==> src/rtl/ring_johnson_if.sv <==
// Control and status bundle for ring_johnson_counter.
// The master drives the step controls and the slave returns the sequence state.
interface ring_johnson_if #(
   parameter int unsigned WIDTH = 6
);
   localparam int unsigned IW = $clog2(2 * WIDTH);

   logic             en;
   logic             mode;
   logic             up;
   logic             load;
   logic [WIDTH-1:0] load_val;
   logic [WIDTH-1:0] count;
   logic [IW-1:0]    index;
   logic             wrap;
   logic             err;

   modport master (
      output en, mode, up, load, load_val,
      input  count, index, wrap, err
   );

   modport slave (
      input  en, mode, up, load, load_val,
      output count, index, wrap, err
   );
endinterface

==> src/rtl/ring_johnson_counter.sv <==
// One-hot ring / Johnson sequence counter with run-time mode and direction,
// synchronous load, a wrap strobe, and self-correction of illegal states.
module ring_johnson_counter #(
   parameter int unsigned WIDTH = 6
) (
   input logic           clk,
   input logic           rst,
   ring_johnson_if.slave bus
);
   localparam int unsigned      IW      = $clog2(2 * WIDTH);
   localparam logic [WIDTH-1:0] RST_VAL = {1'b1, {(WIDTH-1){1'b0}}};
   localparam logic [WIDTH-1:0] ONE     = WIDTH'(1);

   logic [WIDTH-1:0] count_q;
   logic [WIDTH-1:0] count_nxt;
   logic [WIDTH-1:0] step;
   logic             wrap_q;
   logic             wrap_nxt;
   logic             err_q;
   logic             err_nxt;
   logic [IW-1:0]    last_idx;
   logic [IW-1:0]    wrap_pt;

   // Johnson states are contiguous runs of ones anchored at either end.
   function automatic logic is_legal(input logic [WIDTH-1:0] c, input logic m);
      logic [WIDTH-1:0] nc;
      nc = ~c;
      if (m)
         return ((c & WIDTH'(c + ONE)) == '0) || ((nc & WIDTH'(nc + ONE)) == '0);
      return (c != '0) && ((c & WIDTH'(c - ONE)) == '0);
   endfunction

   function automatic int unsigned popcnt(input logic [WIDTH-1:0] c);
      int unsigned p;
      p = 0;
      for (int i = 0; i < int'(WIDTH); i++) p += 32'(c[i]);
      return p;
   endfunction

   function automatic logic [IW-1:0] index_of(input logic [WIDTH-1:0] c, input logic m);
      logic [IW-1:0] r;
      r = '0;
      if (!m) begin
         for (int i = 0; i < int'(WIDTH); i++)
            if (c[i]) r = IW'(WIDTH - 1 - 32'(i));
      end else if (c[WIDTH-1]) begin
         r = IW'(popcnt(c));
      end else if (c != '0) begin
         r = IW'(2 * WIDTH - popcnt(c));
      end
      return r;
   endfunction

   always_ff @(posedge clk or posedge rst) begin
      if (rst) begin
         count_q <= RST_VAL;
         wrap_q  <= 1'b0;
         err_q   <= 1'b0;
      end else begin
         count_q <= count_nxt;
         wrap_q  <= wrap_nxt;
         err_q   <= err_nxt;
      end
   end

   always_comb begin
      step = count_q;
      if (bus.mode)
         step = bus.up ? {~count_q[0], count_q[WIDTH-1:1]}
                       : {count_q[WIDTH-2:0], ~count_q[WIDTH-1]};
      else
         step = bus.up ? {count_q[0], count_q[WIDTH-1:1]}
                       : {count_q[WIDTH-2:0], count_q[WIDTH-1]};
   end

   assign last_idx = bus.mode ? IW'(2 * WIDTH - 1) : IW'(WIDTH - 1);
   assign wrap_pt  = bus.up ? '0 : last_idx;

   // Priority: load, then illegal-state correction, then step, else hold.
   always_comb begin
      count_nxt = count_q;
      wrap_nxt  = 1'b0;
      err_nxt   = err_q;
      if (bus.load) begin
         if (is_legal(bus.load_val, bus.mode)) begin
            count_nxt = bus.load_val;
         end else begin
            count_nxt = RST_VAL;
            err_nxt   = 1'b1;
         end
      end else if (!is_legal(count_q, bus.mode)) begin
         count_nxt = RST_VAL;
         err_nxt   = 1'b1;
      end else if (bus.en) begin
         count_nxt = step;
         wrap_nxt  = (index_of(step, bus.mode) == wrap_pt);
      end
   end

   always_comb begin
      bus.count = count_q;
      bus.index = index_of(count_q, bus.mode);
      bus.wrap  = wrap_q;
      bus.err   = err_q;
   end
endmodule
==> src/flat_wrapper.sv <==
// flat-port wrapper written by rule: the top's interface ports become plain ports
module ring_johnson_counter_flat 
#(
   parameter int unsigned WIDTH = 6
)
  (clk, rst, bus_en, bus_mode, bus_up, bus_load, bus_load_val, bus_count, bus_index, bus_wrap, bus_err);
  ring_johnson_if #(.WIDTH(WIDTH)) bus_i ();
  input logic clk;
  input logic rst;
  input wire logic [$bits(bus_i.en)-1:0] bus_en;
  input wire logic [$bits(bus_i.mode)-1:0] bus_mode;
  input wire logic [$bits(bus_i.up)-1:0] bus_up;
  input wire logic [$bits(bus_i.load)-1:0] bus_load;
  input wire logic [$bits(bus_i.load_val)-1:0] bus_load_val;
  output wire logic [$bits(bus_i.count)-1:0] bus_count;
  output wire logic [$bits(bus_i.index)-1:0] bus_index;
  output wire logic [$bits(bus_i.wrap)-1:0] bus_wrap;
  output wire logic [$bits(bus_i.err)-1:0] bus_err;
  assign bus_i.en = bus_en;
  assign bus_i.mode = bus_mode;
  assign bus_i.up = bus_up;
  assign bus_i.load = bus_load;
  assign bus_i.load_val = bus_load_val;
  assign bus_count = bus_i.count;
  assign bus_index = bus_i.index;
  assign bus_wrap = bus_i.wrap;
  assign bus_err = bus_i.err;
  ring_johnson_counter #(.WIDTH(WIDTH)) u_core (.clk(clk), .rst(rst), .bus(bus_i));
endmodule
==> config.mk <==
export PLATFORM = ihp-sg13g2
export DESIGN_NAME = ring_johnson_counter_flat
export DESIGN_NICKNAME = d
export VERILOG_FILES = /design/src/rtl/ring_johnson_if.sv /design/src/rtl/ring_johnson_counter.sv /design/src/flat_wrapper.sv
export SDC_FILE = /design/constraint.sdc
export NUM_CORES = 1
export LEC_CHECK = 0
export BUFFER_PORTS_ARGS = -buffer_cell sg13g2_buf_2
export CORE_MARGIN = 24
export CORE_UTILIZATION = 40
export DETAILED_ROUTE_END_ITERATION = 10
export PLACE_DENSITY = 0.66
export SKIP_CTS_REPAIR_TIMING = 1
export SLEW_MARGIN = 30
export SYNTH_ARGS = -nofsm -noshare
export SYNTH_HDL_FRONTEND = slang
export SYNTH_SLANG_ARGS = --single-unit
==> constraint.sdc <==
create_clock -name clk -period 1.7 [get_ports clk]
set_input_delay 0.085 -clock clk [delete_from_list [all_inputs] [get_ports clk]]
set_output_delay 0.085 -clock clk [all_outputs]
set_load 0.02 [all_outputs]
# Word level (Yosys, flattened, before mapping)
# Index checks and enable logic that the tools add are counted.
# op_classes
n_addsub	18
n_eq_ne	4
n_mux	45
bitwise	10
reduce_logical	14
# ops
operator	count
4-bit 2-to-1 mux	11
6-bit 2-to-1 mux	7
6-bit AND	6
6-bit logical NOT	6
3-bit 2-to-1 mux	12
4-bit by 1-bit adder with 4-bit output	8
6-bit by 1-bit adder with 6-bit output (second input constant)	4
6-bit nonzero test	3
1-bit 2-to-1 mux	15
6-bit inverter	2
6-bit by 1-bit subtractor with 6-bit output (second input constant)	2
4-bit subtractor (first input constant)	2
1-bit by 1-bit adder with 2-bit output	2
4-bit equality test	1
2-bit != test (second input constant)	2
3-bit != test (second input constant)	1
1-bit logical AND	2
1-bit logical OR	2
1-bit inverter	2
2-bit AND reduction	1
# word_totals
reg_bits	8
output_inout_bits	12

# Depth between registers and ports, before layout
# Gate-level depths: netlist of run 1.
# logic_depth
ltp_word	19
ltp_mapped	9

# Worst setup path before layout of run 1
# OpenSTA, ideal clock, no wires.
# synth_path
kind	reg2reg
startpoint	register u_core.count_q[4], in the netlist u_core.bus.count[4]
endpoint	register u_core.count_q[5], in the netlist u_core.bus.count[5]
setup_time_ns	0.132
t_arrival_ns	1.119
t_required_ns	1.568
setup_slack_ns	0.449
stages_incl_launch_ff	9
path_cell_list	dfrbpq_1 > buf_8 > xor2_1 > mux2_1 > and2_1 > o21ai_1 > a21oi_2 > nor2b_2 > a21oi_1
# synth_via
elab_chain_cells	10
elab_cells_between_ends	23
classes_between	add/sub: 3; eq/ne: 1; mux: 9; bitwise: 4; reduce/logical: 6
# synth_lines
item	line	rtl
start: declaration	ring_johnson_counter.sv:14	logic [WIDTH-1:0] count_q;
start signal: assignment	ring_johnson_counter.sv:60	count_q <= count_nxt;
6-bit inverter	ring_johnson_counter.sv:27	nc = ~c;
6-bit by 1-bit adder with 6-bit output	ring_johnson_counter.sv:29	return ((c & WIDTH'(c + ONE)) == '0) || ((nc & WIDTH'(nc + ONE)) == '0);
6-bit AND	ring_johnson_counter.sv:29	
6-bit logical NOT	ring_johnson_counter.sv:29	
1-bit logical OR	ring_johnson_counter.sv:29	
1-bit 2-to-1 mux	ring_johnson_counter.sv:28	if (m)
1-bit 2-to-1 mux	ring_johnson_counter.sv:30	return (c != '0) && ((c & WIDTH'(c - ONE)) == '0);
1-bit 2-to-1 mux	ring_johnson_counter.sv:84	if (bus.load) begin
6-bit 2-to-1 mux	ring_johnson_counter.sv:91	end else if (!is_legal(count_q, bus.mode)) begin
6-bit 2-to-1 mux	ring_johnson_counter.sv:84	
# Parallel ways exist; a longest one is shown, timed or not. The select of a mux whose other input is x is not followed.
# A chain may end at the register's enable or synchronous reset.

# Worst setup path in the final report of run 1
# layout_path
startpoint	register u_core.count_q[0], in the netlist u_core.bus.count[0]
endpoint	register u_core.count_q[2], in the netlist u_core.bus.count[2]
# layout_via
elab_chain_cells	10
elab_cells_between_ends	19
classes_between	add/sub: 3; eq/ne: 1; mux: 5; bitwise: 4; reduce/logical: 6
# layout_lines
item	line
6-bit inverter	ring_johnson_counter.sv:27
6-bit by 1-bit adder with 6-bit output	ring_johnson_counter.sv:29
6-bit AND	ring_johnson_counter.sv:29
6-bit logical NOT	ring_johnson_counter.sv:29
1-bit logical OR	ring_johnson_counter.sv:29
1-bit 2-to-1 mux	ring_johnson_counter.sv:28
1-bit 2-to-1 mux *	ring_johnson_counter.sv:30
1-bit 2-to-1 mux *	ring_johnson_counter.sv:84
6-bit 2-to-1 mux	ring_johnson_counter.sv:91
6-bit 2-to-1 mux	ring_johnson_counter.sv:84
# Every way passes the cells marked *; elsewhere a longest branch is shown, timed or not. The select of a mux whose other input is x is not followed.

==> summary.md, run 1 <==
| Metric | Value |
|---|---|
| Core Util, Final | `between 40% and 50%` |
| Mapped Cells | `between 150 and 200` |
| Count of cell types in the netlist | `31` |
| Comb pwr share | `~67%` |
| Worst-Skew Late Latency | `roughly 160 ps` |
| DR iter-0 viols | `approximately 130` |
| Fin crit period | `1470 ps` |
| Fillers | `around 330` |
| PwrDens | `578 mW/mm^2` |
| Initial Util | `between 40 and 50%` |
| DRC | `0` |
| Proportion of layout cells with a drive suffix above 1 | `approximately 14%` |
| CTS clk-pin slew, worst paths | `30 ps` |
| Yosys warns | `1` |
| Metal2 GRT Util | `between 10 and 15%` |
| Slew Limit Fails | `0` |
| Crit-path slowest cell | `dfrbpq_1` |
| Largest net degree at the start of global routing | `9` |
| ANT nets after route | `0` |
| Chip width | `around 120 um` |
| Clock skew | `1.32 ps` |
| H-tree levels | `1` |
| Max FO, Critical Path | `7` |
| Max cap viols | `0` |
| WL/cell | `between 20 and 25 um` |
| P_int | `approximately 770 uW` |
| Port-buffer cells | `23` |
| Worst Path Buf+Inv | `2` |
| Final period util | `approximately 86%` |
| Worst setup margin | `roughly 230 ps` |
| CTS root buf | `buf_4` |
| Slowest cell delay on critical path | `~250 ps` |
| Clock Power Share | `between 7 and 8%` |
| Most frequent cells in the layout | `24 x nand2_1, 24 x buf_2, 22 x o21ai_1, 22 x buf_1` |
| Top_reg_cell synth | `dfrbpq_1` |
| #FFs+latches synth | `8` |
| Die area | `about 0.015 mm^2` |
| Pre-CTS setup slack | `287 ps` |
| Post-synthesis sequential area ratio | `between 10% and 20%` |
| Area growth syn-to-layout | `14.6%` |
| Worst rel slew slack | `about nine tenths` |
| GRT Total Usage | `5.02%` |
| HP Class | `in -> reg` |
| ANT cells | `0` |
| Mean Syn Cell Area | `about 11 um^2` |
| Mean number of vias per cell | `6.54` |
| Unrepaired setup endpoints after global routing | `false` |
| CORE AREA | `around 0.005 mm^2` |
| Grt ovf | `0` |
| Req. time, crit path | `roughly 1700 ps` |
| Status | `finished clean` |
| Longest Clk Path Bufs | `2` |
| Switch share | `a little under half` |
| Number of well taps | `0` |
| Gr busiest metal | `Metal2` |
| Final setup violation count | `0` |
| Cell chain of the critical path | `buf_1 > xor2_1 > mux2_1 > and2_1 > o21ai_1 > a21oi_2 > buf_1 > a22oi_1 > a21oi_1` |
| Critical path class | `reg -> reg` |
| Synthesized cell area | `roughly 0.0022 mm^2` |
| Critical path startpoint category | `flop` |
| Global-route wire length before repair | `approximately 8500 um` |
| Setup_tns | `0 ps` |
| Nets@finish | `243` |
| Switching Power | `roughly 660 uW` |
| Die Height | `121 um` |
| Routed WL | `approximately 5300 um` |
| Crit-path most repeated cell | `buf_1` |
| Worst Tran Pin Value | `about 210 ps` |
| Final Hold Viols | `0` |
| F_max | `between 600 and 700 MHz` |
| Row cnt | `18` |
| Antenna violations before repair | `0` |
| Max-fanout violation count | `0` |
| Grt Metal4 use | `0%` |
| Critical Path AT | `approximately 1500 ps` |
| Vias in the first global route | `1429` |
| Grt Metal3 use | `8.12%` |
| Leak Pwr | `~0.16 uW` |
| Top delay family on crit path | `compound AO/OA/AOI/OAI gates` |
| VDD IR-drop max | `~3.7 mV` |
| DR vias | `approximately 1500` |
| CTS sink count | `8` |
| Total clock buffers created by CTS | `3` |
| Gpl congestion | `about 0.5` |
| Initial DRT Pass Iterations | `4` |
| DP HPWL | `about 4300 um` |
| Top-level I/O count | `24` |
| Syn nets | `slightly above 200` |
| Crit path capture type | `flop` |
| Seq pwr share | `roughly a quarter` |
| CTS tree | `done` |
-- logic make-up after synthesis --
kind of cell,after synthesis,share of synthesized area (%)
simple gates,86,34.5
compound gates,57,26.7
buf+inv,25,9.08
xor+xnor,11,7.40
flops,8,18.2
mux,5,4.20
-- sequential cells by signal, indices dropped and copies added (netlist names) --
register	flops
u_core.bus.err	1
u_core.bus.wrap	1
u_core.bus.count	6
-- power by group through the flow --
stage                     Combinational, uW  Sequential [uW]  Clock [uW]
final                                   954              376         102
after floorplan                         671              369           0
after global placement                  954              379           0
after CTS                               949              375         103
after global routing                   1060              383         110
after detailed placement                943              376           0
-- worst paths after layout --
path / start / end / slack, ps / cells after the start
setup / recovery: u_core.bus.count[0] / u_core.bus.count[2] / 230 / 9
hold / removal: bus_en / u_core.bus.wrap / 150 / 3
setup reg to reg: u_core.bus.count[0] / u_core.bus.count[2] / 230 / 9
hold reg to reg: u_core.bus.err / u_core.bus.err / 280 / 2
max in group asynchronous: rst / u_core.bus.wrap / 1380 / 2
min in group asynchronous: rst / u_core.bus.err / 290 / 2
-- synth_stat cells (6+ instances only) --
master    count  share of area, %
a21oi_1      18               7.6
nand3_1       9               3.8
dfrbpq_1      8                18
buf_2         6               2.5
a221oi_1      6               4.0
xor2_1        6               4.0
o21ai_1      22               9.2
inv_1        11               2.8
a22oi_1       8               4.0
nand2_1      24               8.1
nor3_1        6               2.5
nor2_1       18               6.1
-- final cells by class --
class	count	area, um^2	share of cell area (%)
Clock buffer	3	43.5	1.76
Sequential cell	8	392	15.8
Inverter	12	67.1	2.71
Timing Repair Buffer	47	401	16.2
Multi-Input combinational cell	159	1570	63.5
-- worst reg2reg max path: cells and delay by family (launching register included) --
kind	cells	stage delay (ps)
buffers and inverters	2	350
AND/OR/NAND/NOR	1	90
AO/OA/AOI/OAI	4	360
flip-flops	1	250
multiplexers	1	120
XOR/XNOR	1	170
-- layer usage --
metal | up-vias | wire, um
Metal2 | 686 | 2450
Metal3 | 50 | 2620
Metal5 | - | 0
Metal4 | 0 | 249
Metal1 | 761 | -
-- stage by stage --
step           area, um^2  hold WS (ps)  cells  power (uW)
2_1_floorplan        2160           180    192        1040
5_1_grt              2470           165    229        1550
4_1_cts              2470           145    229        1430
6_report             2470           150    229        1430
3_3_place_gp         2430           274    226        1330
3_5_place_dp         2430           274    226        1320
(Power assumes the default switching activity.)
==> inputs of run 2 (changes only) <==
==> constraint.sdc (replaced) <==
create_clock -name clk -period 1.5 [get_ports clk]
set_input_delay 0.075 -clock clk [delete_from_list [all_inputs] [get_ports clk]]
set_output_delay 0.075 -clock clk [all_outputs]
set_load 0.02 [all_outputs]
==> summary.md, run 2 (synthesized netlist as in run 1, its figures left out) <==
| Metric | Value |
|---|---|
| F_max | `714 MHz (was 680 MHz)` |
| Commonest non-fill, non-tap cell in the layout | `buf_2` |
| Worst rel slew slack | `90.1% (was 91.8%)` |
| VDD IR-drop max | `4.27 mV (was 3.75 mV)` |
| HP Class | `in -> reg (unchanged)` |
| CTS clk-pin slew, worst paths | `40 ps (was 30 ps)` |
| Die area | `0.0148 mm^2 (unchanged)` |
| Crit path capture type | `flop (unchanged)` |
| Worst setup margin | `100 ps (was 230 ps)` |
| Req. time, crit path | `1530 ps (was 1730 ps)` |
| Initial DRT Pass Iterations | `4 (unchanged)` |
| Port-buffer cells | `23 (unchanged)` |
| Metal4 WL | `324 um (was 249 um)` |
| Slew Limit Fails | `0 (unchanged)` |
| Crit-path slowest cell | `dfrbpq_1 (unchanged)` |
| DR iter-0 viols | `130 (was 128)` |
| Vias in the first global route | `1500 (was 1429)` |
| Gpl congestion | `0.498 (was 0.500)` |
| Worst Tran Pin Value | `249 ps (was 207 ps)` |
| PwrDens | `658 mW/mm^2 (was 578 mW/mm^2)` |
| CTS root buf | `buf_4 (unchanged)` |
| DRT Metal2 WL | `2690 um (was 2450 um)` |
| Max cap viols | `0 (unchanged)` |
| Global-route wire length before repair | `9080 um (was 8510 um)` |
| Critical path startpoint category | `flop (unchanged)` |
| Total clock buffers created by CTS | `3 (unchanged)` |
| CTS sink count | `8 (unchanged)` |
| Max reg flops | `6 (unchanged)` |
| Mean number of vias per cell | `6.62 (was 6.54)` |
| DRC | `0 (unchanged)` |
| Routed WL | `5770 um (was 5320 um)` |
| CTS tree | `done (unchanged)` |
| DP HPWL | `4670 um (was 4270 um)` |
| Pre-CTS setup slack | `65.4 ps (was 287 ps)` |
| Slowest cell delay on critical path | `250 ps (about the same)` |
| Row cnt | `18 (unchanged)` |
| Critical path class | `reg -> reg (unchanged)` |
| Final Hold Viols | `0 (unchanged)` |
| Metal3 wire length | `2760 um (was 2620 um)` |
| Fin crit period | `1400 ps (was 1470 ps)` |
| Leak Pwr | `0.161 uW (was 0.162 uW)` |
| CORE AREA | `0.00500 mm^2 (unchanged)` |
| Status | `finished clean (unchanged)` |
| Number of well taps | `0 (unchanged)` |
| Cell chain of the critical path | `buf_1 > mux2_1 > and2_1 > o21ai_1 > a21oi_2 > buf_2 > a22oi_1 > a21oi_1 (was buf_1 > xor2_1 > mux2_1 > and2_1 > o21ai_1 > a21oi_2 > buf_1 > a22oi_1 > a21oi_1)` |
| Max FO, Critical Path | `7 (unchanged)` |
| Chip width | `121 um (unchanged)` |
| Clock skew | `2.19 ps (was 1.32 ps)` |
| DR vias | `1555 (was 1497)` |
| Most frequent cells in the layout | `28 x buf_2, 24 x nand2_1, 24 x buf_1 (was 24 x nand2_1, 24 x buf_2, 22 x o21ai_1, 22 x buf_1)` |
| Die Height | `121 um (unchanged)` |
| ANT nets after route | `0 (unchanged)` |
| Unrepaired setup endpoints after global routing | `false (unchanged)` |
| ANT cells | `0 (unchanged)` |
| Grt ovf | `0 (unchanged)` |
| WL/cell | `24.6 um (was 23.2 um)` |
| Critical Path AT | `1430 ps (was 1500 ps)` |
| Multi-input logic area | `0.00158 mm^2 (was 0.00157 mm^2)` |
| Initial Util | `43.2% (unchanged)` |
| Setup_tns | `0 ps (unchanged)` |
| H-tree levels | `1 (unchanged)` |
| Fillers | `324 (was 334)` |
| Worst-Skew Late Latency | `160 ps (about the same)` |
| Final period util | `93.3% (was 86.4%)` |
| Longest Clk Path Bufs | `2 (unchanged)` |
| Max-fanout violation count | `0 (unchanged)` |
| Register area | `392 um^2 (unchanged)` |
| Largest net degree at the start of global routing | `9 (unchanged)` |
| Antenna violations before repair | `0 (unchanged)` |
| Final setup violation count | `0 (unchanged)` |
| GRT Total Usage | `5.30% (was 5.02%)` |
| Proportion of layout cells with a drive suffix above 1 | `16.2% (was 14.0%)` |
| Nets@finish | `249 (was 243)` |
| Top-level I/O count | `24 (unchanged)` |
| Area growth syn-to-layout | `17.4% (was 14.6%)` |
## run 2: changes by cell type in the layout (fill, tap and decap cells not counted), sizes merged
| cell | change |
|---|---|
| buf | +6 |
## run 2: layout make-up
| type | count | area share, % |
|---|---|---|
| Inverter | 12 | 2.65 |
| Timing Repair Buffer | 53 | 17.8 |
| Clock buffer | 3 | 1.72 |
| Multi-Input combinational cell | 159 | 62.3 |
| Sequential cell | 8 | 15.5 |
## run 2: worst max-delay path, delay by kind of cell, from the launching register on
family / cells / cell delay (ps)
DFF: 1 / 250
AOI/OAI and AO/OA: 4 / 400
muxes: 1 / 200
and+or+nand+nor: 1 / 80
buffers and inverters: 2 / 330
## run 2: layer usage
| metal | track usage, % | share of wire (%) |
|---|---|---|
| Metal2 | 13.1 | 47 |
| Metal3 | 8.64 | 48 |
| Metal4 | 0 | 5.6 |
| Metal5 | 0 | 0 |
## run 2: power breakdown
part / total [uW] / internal [uW] / switching (uW)
logic: 1130 / 460 / 674
registers: 417 / 360 / 57.3
clock network: 117 / 73.0 / 43.5
## run 2: worst paths after layout
path                                      from                   to  slack [ps]  depth (start not counted)
setup / recovery           u_core.bus.count[5]  u_core.bus.count[4]         100                          8
hold / removal                          bus_en      u_core.bus.wrap         160                          3
setup reg to reg           u_core.bus.count[5]  u_core.bus.count[4]         100                          8
hold reg to reg                 u_core.bus.err       u_core.bus.err         290                          2
max in group asynchronous                  rst  u_core.bus.count[4]        1190                          2
min in group asynchronous                  rst  u_core.bus.count[5]         290                          2
## run 2: through the flow
stage               power (uW)  std cells  util (%)  area (um^2)  hold WS, ps
floorplan                 1180        192         -         2160          170
global placement          1520        230      49.3         2460          276
detailed placement        1520        230      49.3         2460          285
CTS                       1640        233      50.2         2510          148
global route              1790        235      50.7         2530          162
finish                    1670        235      50.7         2530          159
==> inputs of run 3 (changes only) <==
--- a/config.mk
+++ b/config.mk
@@ -6,10 +6,12 @@
 export NUM_CORES = 1
 export LEC_CHECK = 0
 export BUFFER_PORTS_ARGS = -buffer_cell sg13g2_buf_2
+export CELL_PAD_IN_SITES_DETAIL_PLACEMENT = 1
+export CELL_PAD_IN_SITES_GLOBAL_PLACEMENT = 1
 export CORE_MARGIN = 24
 export CORE_UTILIZATION = 40
 export DETAILED_ROUTE_END_ITERATION = 10
-export PLACE_DENSITY = 0.66
+export PLACE_DENSITY = 0.84
 export SKIP_CTS_REPAIR_TIMING = 1
 export SLEW_MARGIN = 30
 export SYNTH_ARGS = -nofsm -noshare
==> summary.md, run 3 (synthesized netlist as in run 1, its figures left out) <==
| Metric | Value |
|---|---|
| Register area | `397 um^2 (was 392 um^2)` |
| Proportion of layout cells with a drive suffix above 1 | `19.2% (was 16.2%)` |
| Metal4 WL | `333 um (was 324 um)` |
| PwrDens | `678 mW/mm^2 (was 658 mW/mm^2)` |
| WHS Endpoint | `u_core.bus.count[0] (was u_core.bus.wrap)` |
| Antenna violations before repair | `0 (unchanged)` |
| CORE AREA | `0.00500 mm^2 (unchanged)` |
| Row cnt | `18 (unchanged)` |
| Grt Metal4 use | `0% (unchanged)` |
| CTS tree | `done (unchanged)` |
| H-tree levels | `1 (unchanged)` |
| Fillers | `415 (was 324)` |
| Metal3 wire length | `2700 um (was 2760 um)` |
| Final instance area | `0.00246 mm^2 (was 0.00253 mm^2)` |
| Max-fanout violation count | `0 (unchanged)` |
| Most frequent cells in the layout | `30 x buf_2, 24 x nand2_1, 22 x o21ai_1 (was 28 x buf_2, 24 x nand2_1, 24 x buf_1)` |
| Slowest cell delay on critical path | `250 ps (about the same)` |
| Initial Util | `43.2% (unchanged)` |
| Hold Path Cell Cnt | `3 (unchanged)` |
| Number of well taps | `0 (unchanged)` |
| DRC | `0 (unchanged)` |
| Reg2reg end | `u_core.bus.wrap (was u_core.bus.count[4])` |
| Final setup violation count | `0 (unchanged)` |
| Initial DRT Pass Iterations | `4 (unchanged)` |
| Clock skew | `0.168 ps (was 2.19 ps)` |
| Longest Clk Path Bufs | `2 (unchanged)` |
| R2r startpoint | `u_core.bus.count[2] (was u_core.bus.count[5])` |
| Leak Pwr | `0.141 uW (was 0.161 uW)` |
| VDD IR-drop max | `2.72 mV (was 4.27 mV)` |
| Top delay family on crit path | `compound AO/OA/AOI/OAI gates (unchanged)` |
| Gr busiest metal | `Metal2 (unchanged)` |
| CTS sink count | `8 (unchanged)` |
| Status | `finished clean (unchanged)` |
| Grt ovf | `0 (unchanged)` |
| HP Class | `in -> reg (unchanged)` |
| Core Util, Final | `49.2% (was 50.7%)` |
| DP HPWL | `5210 um (was 4670 um)` |
| DR vias | `1548 (was 1555)` |
| Grt Metal3 use | `8.44% (was 8.64%)` |
| Port-buffer cells | `23 (unchanged)` |
| ANT cells | `0 (unchanged)` |
| Slew Limit Fails | `0 (unchanged)` |
| Design Power | `1670 uW (about the same)` |
| Req. time, crit path | `1520 ps (was 1530 ps)` |
| Fin crit period | `1400 ps (about the same)` |
| Multi-input logic area | `0.00159 mm^2 (was 0.00158 mm^2)` |
| Max reg flops | `6 (unchanged)` |
| Worst Tran Pin Value | `226 ps (was 249 ps)` |
| Area growth syn-to-layout | `13.9% (was 17.4%)` |
| Commonest non-fill, non-tap cell in the layout | `buf_2 (unchanged)` |
| Worst Path Buf+Inv | `2 (unchanged)` |
| Crit path capture type | `flop (unchanged)` |
| Max FO, Critical Path | `8 (was 7)` |
| F_max | `715 MHz (was 714 MHz)` |
| HP Start | `bus_load_val[0] (was bus_en)` |
| Critical path startpoint category | `flop (unchanged)` |
| WL/cell | `28.7 um (was 24.6 um)` |
| GRT Total Usage | `5.98% (was 5.30%)` |
| Metal2 GRT Util | `16.4% (was 13.1%)` |
| Largest net degree at the start of global routing | `9 (unchanged)` |
| Placed cell area | `0.00238 mm^2 (was 0.00246 mm^2)` |
| Top-level I/O count | `24 (unchanged)` |
| CTS root buf | `buf_4 (unchanged)` |
| Global-route wire length before repair | `9910 um (was 9080 um)` |
| Max cap viols | `0 (unchanged)` |
| Final period util | `93.3% (about the same)` |
| Vias in the first global route | `1481 (was 1500)` |
| Final Hold Viols | `0 (unchanged)` |
| Worst r2r path cells | `8 (unchanged)` |
| Gpl congestion | `0.508 (was 0.498)` |
| Die area | `0.0148 mm^2 (unchanged)` |
| DR iter-0 viols | `126 (was 130)` |
| Die Height | `121 um (unchanged)` |
| Worst rel slew slack | `91.0% (was 90.1%)` |
| Routed WL | `6430 um (was 5770 um)` |
| Unrepaired setup endpoints after global routing | `true (was false)` |
| Total clock buffers created by CTS | `3 (unchanged)` |
| Cell chain of the critical path | `inv_2 > buf_1 > o21ai_1 > o21ai_1 > o21ai_1 > a21oi_1 > a221oi_1 > nor4_2 (was buf_1 > mux2_1 > and2_1 > o21ai_1 > a21oi_2 > buf_2 > a22oi_1 > a21oi_1)` |
| Chip width | `121 um (unchanged)` |
| CTS clk-pin slew, worst paths | `30 ps (was 40 ps)` |
| ANT nets after route | `0 (unchanged)` |
| Critical path class | `reg -> reg (unchanged)` |
| Critical Path AT | `1410 ps (was 1430 ps)` |
| Setup slack, reg-to-reg | `100 ps (about the same)` |
| Crit-path most repeated cell | `o21ai_1` |
| Crit-path slowest cell | `dfrbpq_1 (unchanged)` |
| Mean number of vias per cell | `6.91 (was 6.62)` |
| DRT Metal2 WL | `3400 um (was 2690 um)` |
| Worst-Skew Late Latency | `160 ps (about the same)` |
| Nets@finish | `238 (was 249)` |
[run 3: cell types whose count changed in the layout (fill, tap and decap cells not counted), sizes merged]
cell / change
buf: -11
[run 3: worst max path at each step]
stage / from / to / slack (ps) / cells after the start
floorplan: u_core.bus.count[4] / u_core.bus.count[5] / 250 / 8
global placement: u_core.bus.count[0] / u_core.bus.wrap / 30 / 7
detailed placement: u_core.bus.count[0] / u_core.bus.wrap / -30 / 8
CTS: u_core.bus.count[0] / u_core.bus.wrap / -40 / 8
global route: u_core.bus.count[2] / u_core.bus.wrap / -10 / 8
finish: u_core.bus.count[2] / u_core.bus.wrap / 100 / 8
[run 3: cell type report]
class | instances | area share, %
Clock buffer | 3 | 1.77
Inverter | 12 | 2.73
Timing Repair Buffer | 42 | 14.6
Multi-Input combinational cell | 159 | 64.7
Sequential cell | 8 | 16.2
[run 3: worst register-to-register path, stage delays in order (launching register included)]
cell	delay [ps]
dfrbpq_1	250
inv_2	140
buf_1	140
o21ai_1	110
o21ai_1	130
o21ai_1	100
a21oi_1	130
a221oi_1	110
nor4_2	150
[run 3: per-layer routing]
layer,share of wire [%],up-vias
Metal5,0,-
Metal4,5.2,0
Metal3,42,59
Metal2,53,745
Metal1,-,744
[run 3: per-stage QoR]
step           cells  setup slack, ps  TNS (ps)  hold WS, ps
5_1_grt          224            -13.3     -13.3          167
2_1_floorplan    192              249         0          170
3_3_place_gp     221             29.7         0          286
6_report         224              101         0          157
3_5_place_dp     221            -30.2     -30.2          310
4_1_cts          224            -41.9     -41.9          153
[run 3: power breakdown]
group	switching, uW	total [uW]	internal (uW)
sequential	71.8	437	365
clock	43.3	116	72.9
combinational	688	1110	427
total	803	1670	865
